==> src/rtl/fetch_unit.sv <==
// Fetch stage with credit-limited imem requests, response queue and IF/ID register.
// Redirects flush the queue and drop every response still in flight.
module fetch_unit #(
    parameter logic [31:0] RESET_PC  = 32'hBFC0_0000,
    parameter logic [31:0] NOP_INSTR = 32'h0000_0013,
    parameter int          QDEPTH    = 4
) (
    input  logic        clk,
    input  logic        rst,
    input  logic        StallF,
    input  logic        StallD,
    input  logic        FlushD,
    input  logic        PCSrcD,
    input  logic [31:0] PCBranchD,
    output logic        imem_req,
    output logic [31:0] imem_addr,
    input  logic        imem_ready,
    input  logic        imem_rvalid,
    input  logic [31:0] imem_rdata,
    output logic [31:0] InstrD,
    output logic [31:0] PCD,
    output logic [31:0] PCPlus4D,
    output logic        ValidD
);

    localparam int AW = (QDEPTH > 1) ? $clog2(QDEPTH) : 1;
    localparam int CW = $clog2(QDEPTH + 1);
    localparam logic [CW:0] DEPTH = (CW + 1)'(QDEPTH);

    logic [31:0]   pc_f;
    logic [CW-1:0] out_cnt;
    logic [CW-1:0] out_nxt;
    logic [CW-1:0] drop_cnt;
    logic [CW-1:0] q_cnt;
    logic [CW-1:0] q_nxt;
    logic [CW:0]   used;

    logic [AW-1:0] a_wp;
    logic [AW-1:0] a_rp;
    logic [AW-1:0] q_wp;
    logic [AW-1:0] q_rp;

    logic [31:0] a_mem   [QDEPTH];
    logic [31:0] q_pc    [QDEPTH];
    logic [31:0] q_instr [QDEPTH];

    logic        redirect;
    logic        accept;
    logic        dropping;
    logic        push;
    logic        pop;
    logic        q_empty;
    logic [31:0] branch_pc;

    assign branch_pc = PCBranchD & ~32'h3;
    assign redirect  = PCSrcD && !StallD;
    assign used      = {1'b0, out_cnt} + {1'b0, q_cnt};
    assign q_empty   = (q_cnt == '0);

    // Credit covers both in-flight and queued entries, so a response always fits.
    assign imem_req  = !rst && !StallF && !redirect && (used < DEPTH);
    assign imem_addr = pc_f;
    assign accept    = imem_req && imem_ready;

    assign dropping = (drop_cnt != '0);
    assign push     = imem_rvalid && !dropping && !redirect;
    assign pop      = !StallD && !FlushD && !PCSrcD && !q_empty;

    always_comb begin
        out_nxt = out_cnt;
        if (accept && !imem_rvalid) begin
            out_nxt = out_cnt + CW'(1);
        end else if (!accept && imem_rvalid) begin
            out_nxt = out_cnt - CW'(1);
        end
    end

    always_comb begin
        q_nxt = q_cnt;
        if (push && !pop) begin
            q_nxt = q_cnt + CW'(1);
        end else if (!push && pop) begin
            q_nxt = q_cnt - CW'(1);
        end
    end

    always_ff @(posedge clk) begin
        if (rst) begin
            pc_f     <= RESET_PC;
            out_cnt  <= '0;
            drop_cnt <= '0;
            a_wp     <= '0;
            a_rp     <= '0;
        end else begin
            if (redirect) begin
                pc_f <= branch_pc;
            end else if (accept) begin
                pc_f <= pc_f + 32'd4;
            end
            if (accept) begin
                a_wp <= a_wp + AW'(1);
            end
            if (imem_rvalid) begin
                a_rp <= a_rp + AW'(1);
            end
            out_cnt <= out_nxt;
            // Whatever remains in flight after a redirect edge is stale.
            if (redirect) begin
                drop_cnt <= out_nxt;
            end else if (imem_rvalid && dropping) begin
                drop_cnt <= drop_cnt - CW'(1);
            end
        end
    end

    always_ff @(posedge clk) begin
        if (rst) begin
            q_cnt <= '0;
            q_wp  <= '0;
            q_rp  <= '0;
        end else if (redirect) begin
            q_cnt <= '0;
            q_wp  <= '0;
            q_rp  <= '0;
        end else begin
            q_cnt <= q_nxt;
            if (push) begin
                q_wp <= q_wp + AW'(1);
            end
            if (pop) begin
                q_rp <= q_rp + AW'(1);
            end
        end
    end

    always_ff @(posedge clk) begin
        if (accept) begin
            a_mem[a_wp] <= pc_f;
        end
        if (push) begin
            q_pc[q_wp]    <= a_mem[a_rp];
            q_instr[q_wp] <= imem_rdata;
        end
    end

    always_ff @(posedge clk) begin
        if (rst) begin
            InstrD   <= NOP_INSTR;
            PCD      <= 32'd0;
            PCPlus4D <= 32'd4;
            ValidD   <= 1'b0;
        end else if (!StallD) begin
            if (FlushD || PCSrcD || q_empty) begin
                InstrD <= NOP_INSTR;
                ValidD <= 1'b0;
            end else begin
                InstrD   <= q_instr[q_rp];
                PCD      <= q_pc[q_rp];
                PCPlus4D <= q_pc[q_rp] + 32'd4;
                ValidD   <= 1'b1;
            end
        end
    end

endmodule

==> config.mk <==
export PLATFORM = asap7
export DESIGN_NAME = fetch_unit
export DESIGN_NICKNAME = d
export VERILOG_FILES = /design/src/rtl/fetch_unit.sv
export SDC_FILE = /design/constraint.sdc
export NUM_CORES = 1
export LEC_CHECK = 0
export ABC_CLOCK_PERIOD_IN_PS = 755
export BUFFER_PORTS_ARGS = -buffer_cell BUFx2_ASAP7_75t_R
export CORE_UTILIZATION = 65
export CORNER = TC
export CTS_CLUSTER_SIZE = 16
export DETAILED_ROUTE_END_ITERATION = 16
export PLACE_DENSITY = 0.87
export SLEW_MARGIN = 20
export SYNTH_ARGS = -nofsm -noshare
export SYNTH_HDL_FRONTEND = slang
export SYNTH_SLANG_ARGS = --single-unit
==> constraint.sdc <==
# times in ps, capacitances in fF
create_clock -name clk -period 755 [get_ports clk]
set_input_delay 188.75 -clock clk [delete_from_list [all_inputs] [get_ports clk]]
set_output_delay 188.75 -clock clk [all_outputs]
set_load 1 [all_outputs]
==> results of run 1 <==
## flip-flops by register name (all words and copies together) (netlist names), 2 cells and up, named ones only
register and cells:
imem_addr 30, q_wp 2, PCD 30, q_rp 2, a_mem 120, drop_cnt 3
PCPlus4D 30, InstrD 32, a_rp 2, q_cnt 3, a_wp 2, out_cnt 3
q_instr 128, q_pc 120
## cells in the mapped netlist (5+ instances only)
master      n
NAND2x1   373
AND2x2    142
DFFHQNx1  512
OR3x1      66
BUFx3      14
AO211x2    17
AOI211x1   20
OA222x2     8
OR2x2      73
OA21x2    297
XNOR2x2    33
OAI22x1     5
NOR3x1      5
OR5x1       6
AO21x1    252
NOR2x1    141
OR4x1      18
OAI21x1    15
INVx1     319
AOI21x1     5
AO32x1      6
OA211x2   179
AND4x1     10
BUFx2     189
AND3x1     37
## where the power goes
part	internal (W)	switching (W)
clock network	0.000358	0.000284
registers	0.00108	0.000109
logic	0.000353	0.000262
## layout by cell type, fill, tap and decap left out, drive strengths merged, types with 8 or more instances in the layout
cell | synthesis | routed
AND2 | 142 | 142
AND3 | 38 | 38
AND4 | 11 | 11
AO21 | 252 | 252
AO211 | 17 | 17
AOI211 | 20 | 20
BUF | 211 | 287
DFFHQN | 512 | 512
INV | 319 | 320
NAND2 | 373 | 373
NOR2 | 141 | 141
OA21 | 297 | 297
OA211 | 179 | 179
OA222 | 8 | 8
OAI21 | 15 | 15
OR2 | 73 | 73
OR3 | 66 | 66
OR4 | 18 | 18
XNOR2 | 34 | 34
## through the flow
step | total power, W | worst slack (ps)
2_1_floorplan | 0.001758 | 301.9
3_3_place_gp | 0.001809 | 183.9
3_5_place_dp | 0.001824 | 178.4
4_1_cts | 0.002449 | 206.7
5_1_grt | 0.002511 | 185.1
6_report | 0.002450 | 206.2
## routing by layer
layer	wire (microns)	up-vias
M2	2597	12900
M5	163	0
M6	0	0
M4	857	168
M7	0	-
M3	3349	1469
M1	-	9216
## worst max-delay path by stage
stage               from           end  slack [ps]  cells after the start
6_report       flip-flop  PCPlus4D[27]         206                      8
5_1_grt        flip-flop  PCPlus4D[27]         185                      8
4_1_cts        flip-flop  PCPlus4D[27]         207                      8
3_5_place_dp      StallD  a_mem[1][14]         178                      8
3_3_place_gp      StallD  a_mem[1][14]         184                      8
2_1_floorplan        rst      imem_req         302                      3
## layout make-up
cell class,instances,area (sq um)
Multi-Input combinational cell,1732,172.1
Timing Repair Buffer,227,18.44
Fill cell,2543,160.3
Clock buffer,60,13.31
Sequential cell,512,149.4
Tie cell,6,0.2624
Clock inverter,1,0.1458
Inverter,319,13.98
Tap cell,170,4.957
## worst max-delay path: stages (launching register included)
cell and delay, ps:
DFFHQNx3 126, INVx1 94, BUFx3 60, AO211x2 35, AOI22x1 31, AND3x2 56
AND3x1 57, XNOR2x2 45, OAI21x1 11
## logic make-up (layout without fill, tap and decap cells)
family | after synthesis | after routing | synth area share, %
simple gates | 878 | 878 | 22.21
compound gates | 818 | 818 | 25.07
flops | 512 | 512 | 42.45
other cells | 1 | 6 | 0.01244
buf+inv | 530 | 607 | 8.613
xor+xnor | 36 | 36 | 1.646
==> impl_metrics.env, run 1 <==
export IMPL_cp_max_fo=56
export IMPL_final_area_sq_um=372.6
export IMPL_antenna_cells=0
export IMPL_min_period_ps=548.8
export IMPL_slew_headroom_pct=29.47
export IMPL_die_h_microns=25.26
export IMPL_fin_skew_ps=10.25
export IMPL_critical_path_arrival_ps=623
export IMPL_grt_use_m4_pct=3.113
export IMPL_place_hpwl_mm=4.589
export IMPL_path_clk_slew_ps=14
export IMPL_hp_start="PCPlus4D[2]"
export IMPL_io_pins=202
export IMPL_crit_required_ps=829
export IMPL_via_per_inst=7.848
export IMPL_placedCellCount=2962
export IMPL_synthFlopType="DFFHQNx1"
export IMPL_dieArea_sq_um=638.2
export IMPL_final_hold_viol_count=0
export IMPL_yosys_area_top_type="DFFHQNx1"
export IMPL_root_buffer="BUFx8"
export IMPL_cp_start_kind="flip-flop"
export IMPL_core_sq_um=532.9
export IMPL_grt_setup_unrepaired="no"
export IMPL_dieWidth_microns=25.26
export IMPL_drt_iter0_drc=532
export IMPL_post_cts_setup_buffers=0
export IMPL_grt_overflow=0
export IMPL_setup_viol=0
export IMPL_drt_wl_total_mm=6.968
export IMPL_ys_types=44
export IMPL_synth_area_sq_um=351.7
export IMPL_holdWs_ps=53.56
export IMPL_postSynthCellCount=2775
export IMPL_grt_usage_pct=12.82
export IMPL_yosys_warnings=1
export IMPL_ir_worst_vdd_mv=2.317
export IMPL_synth_avg_cell_area_sq_um=0.1268
export IMPL_ys_async_sr_fraction_pct=0
export IMPL_drc=0
export IMPL_htreeDepth=2
export IMPL_p_leak_nw=358.3
export IMPL_cts_resized=0
export IMPL_dr_total_vias=23760
export IMPL_antenna_left=0
export IMPL_wl_per_cell_microns=2.302
export IMPL_power_density_nw_per_um2=6577
export IMPL_criticalPathCategory="flip-flop to flip-flop"
export IMPL_rows=85
export IMPL_r2r_end="PCPlus4D[27]"
export IMPL_fmaxAchievable_ghz=1.822
export IMPL_final_util_pct=69.92
export IMPL_insertion_delay_ps=96
export IMPL_r2r_slack_ps=206
export IMPL_drt_pass1_iter_count=4
export IMPL_outcome="finished clean"
export IMPL_cts_path_max_buffers=3
export IMPL_tns_ps=0
export IMPL_synth_top_area_share_pct=42.45
export IMPL_portBuffers=193
export IMPL_area_growth_synth_to_final_pct=5.927
export IMPL_grt_pass1_wl_mm=10.84
export IMPL_synthTopCellsByArea="DFFHQNx1 42%, NAND2x1 9.3%, OA21x2 8.6%, AO21x1 6.3%, OA211x2 5.9%"
export IMPL_m2_usage_pct=30.96
export IMPL_finalNetCount=2907
export IMPL_cts_sinks=512
export IMPL_drv_cap=0
export IMPL_ff2ff_path_depth=8
export IMPL_cts_hold_buf=0
export IMPL_placed_area_sq_um=357.9
export IMPL_layout_drive_gt1_share_pct=36.86
export IMPL_use_m3_pct=26.13
export IMPL_grt_busiest_layer="M2"
export IMPL_grt_max_degree=75
export IMPL_cts_tree="done"
export IMPL_min_delay_path_depth=1
export IMPL_slew_viol_final=0
export IMPL_seq_area_frac_synth_pct=42.45
export IMPL_hold_path_class="flip-flop to flip-flop"
export IMPL_first_global_vias=21610
export IMPL_final_cells=3027
export IMPL_yosys_register_bits=512
export IMPL_place_gp_congestion=0.5631
export IMPL_endpoint_kind="flip-flop"
export IMPL_whs_endpoint="PCPlus4D[2]"
export IMPL_finalCritPeriodShare_pct=72.69
export IMPL_tightest_slew_ps=225.7
export IMPL_start_util_pct=66.01
export IMPL_cts_buffers_inserted=37
(Power assumes the default switching activity.)
==> inputs of run 2 (changes only) <==
- ABC_CLOCK_PERIOD_IN_PS: 755 -> 460
- CORE_UTILIZATION: 65 -> 55
- PLACE_DENSITY: 0.87 -> 0.79
- clock period: 755 -> 460 ps (I/O delays scaled with it)
==> run 2 against run 1 <==
  * Final area grew 1.2%
  * Die area grew 17%
  * Via count shrank 1.1%
  * Non-clock buffer count grew 26
  * Critical path type unchanged
  * Combinational power grew 66%
  * Setup slack lost 160 ps
  * Final cell count grew 2.9%
  * Clock power grew 64%
==> impl_metrics.env, run 2 (synthesized netlist as in run 1, its figures left out) <==
export IMPL_grt_overflow=0
export IMPL_p_leak_nw=362.8
export IMPL_place_hpwl_mm=4.806
export IMPL_endpoint_kind="flip-flop"
export IMPL_criticalPathCategory="flip-flop to flip-flop"
export IMPL_setup_viol=0
export IMPL_grt_usage_pct=11.19
export IMPL_cp_max_fo=29
export IMPL_wl_m2_mm=2.779
export IMPL_root_buffer="BUFx8"
export IMPL_ff2ff_path_depth=8
export IMPL_final_cells=3115
export IMPL_antenna_left=0
export IMPL_cts_hold_buf=0
export IMPL_final_hold_viol_count=0
export IMPL_placedCellCount=3055
export IMPL_final_cell_mix="509 x DFFHQNx1, 373 x NAND2x1, 317 x INVx1, 297 x OA21x2, 251 x AO21x1"
export IMPL_core_sq_um=633.2
export IMPL_hp_start="imem_rdata[29]"
export IMPL_drc=0
export IMPL_multi_input_area_sq_um=172.1
export IMPL_cp_start_kind="flip-flop"
export IMPL_r2r_slack_ps=47
export IMPL_outcome="finished clean"
export IMPL_tns_ps=0
export IMPL_grt_max_degree=88
export IMPL_cts_path_max_buffers=3
export IMPL_dieArea_sq_um=744.6
export IMPL_grt_pass1_wl_mm=10.93
export IMPL_power_density_nw_per_um2=10680
export IMPL_cts_buffers_inserted=37
export IMPL_post_cts_setup_buffers=0
export IMPL_route_m4_wl_microns=859
export IMPL_rows=93
export IMPL_portBuffers=193
export IMPL_insertion_delay_ps=94
export IMPL_drt_iter0_drc=607
export IMPL_whs_endpoint="q_instr[2][29]"
export IMPL_die_h_microns=27.29
export IMPL_fin_skew_ps=9.574
export IMPL_slew_headroom_pct=24.31
export IMPL_largestRegisters="q_instr x128, a_mem x120, q_pc x120"
export IMPL_fmaxAchievable_ghz=2.419
export IMPL_fillCellCount=3167
export IMPL_start_util_pct=55.55
export IMPL_min_delay_path_depth=2
export IMPL_path_clk_slew_ps=15
export IMPL_first_global_vias=21330
export IMPL_final_util_pct=59.52
export IMPL_dr_total_vias=23500
export IMPL_largest_reg_flops=128
export IMPL_hold_path_class="input port to flip-flop"
export IMPL_cts_sinks=512
export IMPL_layout_drive_gt1_share_pct=37.40
export IMPL_drt_wl_total_mm=7.046
export IMPL_largest_register="q_instr"
export IMPL_dieWidth_microns=27.29
export IMPL_routed_top_layer="M5"
export IMPL_seq_area_sq_um=149.4
export IMPL_wl_m3_mm=3.232
export IMPL_finalCritPeriodShare_pct=89.86
export IMPL_antenna_cells=0
export IMPL_wl_per_cell_microns=2.262
export IMPL_io_pins=202
export IMPL_grt_setup_unrepaired="no"
export IMPL_crit_required_ps=535
export IMPL_ir_worst_vdd_mv=4.198
export IMPL_finalNetCount=2933
export IMPL_htreeDepth=2
export IMPL_critical_path_arrival_ps=488
export IMPL_cts_tree="done"
export IMPL_drt_pass1_iter_count=4
export IMPL_via_per_inst=7.544
export IMPL_tightest_slew_ps=242.2
export IMPL_cts_resized=0
export IMPL_layout_commonest_cell="DFFHQNx1"
export IMPL_area_growth_synth_to_final_pct=7.158
export IMPL_r2r_end="PCPlus4D[27]"
export IMPL_drv_cap=0
export IMPL_slew_viol_final=0
export IMPL_min_period_ps=413.3
export IMPL_place_gp_congestion=0.5588
run 2: worst max-delay path by stage:
stage | from | endpoint | slack, ps
after floorplan | imem_rvalid | q_pc[0][22] | 84
after global placement | flip-flop | PCPlus4D[27] | 53
after detailed placement | flip-flop | PCPlus4D[27] | 50
after CTS | flip-flop | PCPlus4D[27] | 48
after global routing | flip-flop | PCPlus4D[27] | 34
final | flip-flop | PCPlus4D[27] | 47
run 2: per-stage QoR:
| stage | instance area (sq um) | hold WS (ps) | setup slack [ps] | power [W] |
|---|---|---|---|---|
| final | 376.9 | 47.81 | 46.65 | 0.004027 |
| after global routing | 376.9 | 41.88 | 34.42 | 0.004132 |
| after CTS | 376.9 | 43.13 | 48.18 | 0.004032 |
| after detailed placement | 363.5 | 52.89 | 49.98 | 0.003003 |
| after global placement | 363.5 | 52.28 | 52.79 | 0.002983 |
| after floorplan | 352.0 | 50.45 | 83.69 | 0.002885 |
run 2: worst max-delay path, cell delays in order, from the launching register on:
cell      delay, ps
DFFHQNx3         75
BUFx3            45
AND2x2           37
AO211x2          27
AOI22x1          29
AND3x2           54
AND3x1           57
XNOR2x2          45
OAI21x1          11
run 2: where the power goes:
part	internal [W]	leakage, nW	switching, W	total [W]
registers	0.00178	114	0.000176	0.00195
logic	0.000586	228	0.000431	0.00102
clock network	0.000585	20.2	0.000469	0.00105
total	0.00295	363	0.00108	0.00403
run 2: area by class of cell:
type | count | share of cell area (%)
sequential | 512 | 39.63
multi-input combinational | 1732 | 45.66
clock inverter | 1 | 0.03868
tie | 6 | 0.06963
timing repair buffer | 253 | 5.574
inverter | 319 | 3.710
clock buffer | 59 | 3.512
tap | 233 | 1.803
run 2: layer usage:
metal / GRT usage (%) / up-vias
M7: 0 / -
M6: 0 / 0
M2: 27.98 / 12640
M5: 1.921 / 0
M4: 3.214 / 173
M1: - / 9268
M3: 21.66 / 1416
==> inputs of run 3 (changes only) <==
- ABC_CLOCK_PERIOD_IN_PS: 460 -> 335
- CELL_PAD_IN_SITES_DETAIL_PLACEMENT: unset -> 1
- CELL_PAD_IN_SITES_GLOBAL_PLACEMENT: unset -> 1
- CORE_MARGIN: unset -> 1
- CORE_UTILIZATION: 55 -> 44
- PLACE_DENSITY: 0.79 -> unset
- PLACE_DENSITY_LB_ADDON: unset -> 0.1
- clock period: 460 -> 335 ps (I/O delays scaled with it)
==> run 3 against run 2 <==
  * The flow now finishes with violations (negative setup slack)
  * Power is 43% higher
  * Clock-buffer cell count is 5 lower
  * Setup slack worse by 93 ps
  * Critical path type unchanged
==> impl_metrics.env, run 3 (synthesized netlist as in run 1, its figures left out) <==
export IMPL_outcome="finished, violations left"
export IMPL_violations="negative setup slack"
export IMPL_cts_sinks=512
export IMPL_die_h_microns=30.27
export IMPL_wl_m2_mm=3.701
export IMPL_m2_usage_pct=26.38
export IMPL_min_period_ps=381.2
export IMPL_slew_viol_final=0
export IMPL_power_w=0.005742
export IMPL_drt_wl_total_mm=8.373
export IMPL_use_m3_pct=21.47
export IMPL_p_leak_nw=424.4
export IMPL_layout_commonest_cell="DFFHQNx1"
export IMPL_ir_worst_vdd_mv=5.812
export IMPL_antenna_cells=0
export IMPL_place_gp_congestion=0.5518
export IMPL_cp_start_kind="flip-flop"
export IMPL_fillCellCount=5368
export IMPL_antenna_left=0
export IMPL_critPathBufInv=4
export IMPL_finalCritPeriodShare_pct=113.8
export IMPL_power_density_nw_per_um2=14130
export IMPL_grt_usage_pct=10.63
export IMPL_core_sq_um=793.0
export IMPL_grt_setup_unrepaired="yes"
export IMPL_portBuffers=193
export IMPL_drt_pass1_iter_count=4
export IMPL_place_hpwl_mm=5.903
export IMPL_final_hold_viol_count=0
export IMPL_drt_iter0_drc=432
export IMPL_insertion_delay_ps=95
export IMPL_htreeDepth=2
export IMPL_root_buffer="BUFx8"
export IMPL_cp_slowest_stage_delay_ps=74
export IMPL_drv_cap=0
export IMPL_cts_tree="done"
export IMPL_dr_total_vias=24580
export IMPL_route_m4_wl_microns=521
export IMPL_drc=0
export IMPL_area_growth_synth_to_final_pct=15.52
export IMPL_grt_use_m4_pct=2.197
export IMPL_layout_drive_gt1_share_pct=42.86
export IMPL_path_clk_slew_ps=16
export IMPL_final_cell_mix="507 x DFFHQNx1, 366 x NAND2x1, 316 x INVx1, 297 x OA21x2, 251 x AO21x1"
export IMPL_slew_headroom_pct=49.68
export IMPL_dieArea_sq_um=916.5
export IMPL_grt_overflow=0
export IMPL_criticalPathCategory="flip-flop to flip-flop"
export IMPL_tightest_slew_ps=161.0
export IMPL_dieWidth_microns=30.27
export IMPL_wl_m3_mm=3.978
export IMPL_timing_critical_path_cells="BUFx6f > BUFx12f > BUFx16f > NAND2x2 > OA211x2 > OA222x2 > BUFx6f > AND4x1 > AND3x4 > XNOR2x2 > OA211x2"
export IMPL_critical_path_arrival_ps=465
export IMPL_crit_required_ps=419
export IMPL_io_pins=202
export IMPL_hold_path_class="input port to flip-flop"
export IMPL_cp_max_fo=5
export IMPL_largest_register="q_instr"
export IMPL_endpoint_kind="flip-flop"
export IMPL_critical_path_top_delay_family="compound AO/OA/AOI/OAI gates"
export IMPL_wl_per_cell_microns=2.480
export IMPL_largestRegisters="q_instr x128, a_mem x120, q_pc x120"
export IMPL_fmaxAchievable_ghz=2.623
export IMPL_largest_reg_flops=128
export IMPL_setup_viol=40
export IMPL_fin_skew_ps=10.61
export IMPL_start_util_pct=44.35
export IMPL_grt_pass1_wl_mm=12.66
export IMPL_grt_busiest_layer="M2"
export IMPL_cts_path_max_buffers=3
export IMPL_finalNetCount=3171
export IMPL_first_global_vias=23230
export IMPL_fin_ws_ps=-46.18
export IMPL_cts_hold_buf=0
export IMPL_cts_buffers_inserted=37
export IMPL_slowest_stage="DFFHQNx3"
export IMPL_via_per_inst=7.281
export IMPL_grt_max_degree=63
export IMPL_tns_ps=-1078
export IMPL_rows=104
## run 3: changes by cell type in the layout (fill, tap and decap cells not counted), sizes merged
cell,before,now
BUF,312,545
## run 3: through the flow
stage	std cells	hold WS (ps)	area (sq um)	setup slack (ps)	utilization (%)
2_1_floorplan	2780	50.45	353.0	-27.73	-
3_3_place_gp	3290	52.22	385.6	-50.77	48.62
3_5_place_dp	3290	52.57	385.6	-53.18	48.62
4_1_cts	3366	8.970	404.6	-42.13	51.02
5_1_grt	3376	6.703	406.3	-53.91	51.24
6_report	3376	15.94	406.3	-46.18	51.24
## run 3: final timing paths
kind | depth (start not counted) | end | slack [ps] | start
setup / recovery | 11 | PCPlus4D[25] | -46 | flip-flop
hold / removal | 2 | q_instr[3][23] | 16 | imem_rdata[23]
setup reg to reg | 11 | PCPlus4D[25] | -46 | flip-flop
hold reg to reg | 1 | PCPlus4D[2] | 52 | PCPlus4D[2]
## run 3: routing by layer
metal / share of wire, % / vias to the layer above
M1: - / 9735
M2: 44 / 13820
M3: 48 / 868
M4: 6.2 / 162
M5: 2.0 / 0
M6: 0 / 0
M7: 0 / -
## run 3: power by group
group,switching (W),total (W),internal [W]
Clock,0.000654,0.00144,0.000790
Combinational,0.000664,0.00162,0.000952
Sequential,0.000241,0.00268,0.00244
## run 3: layout make-up
| class | instances | area [sq um] | area share [%] |
|---|---|---|---|
| Clock buffer | 54 | 12.87 | 3.168 |
| Clock inverter | 1 | 0.1458 | 0.03588 |
| Tie cell | 6 | 0.2624 | 0.06459 |
| Timing Repair Buffer | 491 | 47.78 | 11.76 |
| Sequential cell | 512 | 149.4 | 36.77 |
| Multi-Input combinational cell | 1732 | 174.3 | 42.89 |
| Tap cell | 261 | 7.611 | 1.873 |
| Inverter | 319 | 14.00 | 3.445 |
## run 3: worst register-to-register path: stages (launching register included)
cell and delay, ps:
DFFHQNx3 74, BUFx6f 29, BUFx12f 23, BUFx16f 22, NAND2x2 9, OA211x2 32
OA222x2 38, BUFx6f 19, AND4x1 30, AND3x4 30, XNOR2x2 35, OA211x2 30
## run 3: timing repair
action | 4_1_cts | 5_1_grt
setup buffers | 15 | 8
pin swaps | 47 | 25
gates cloned | 6 | 3
resized for setup | 47 | 16
endpoints found under the setup margin | 118 | 119
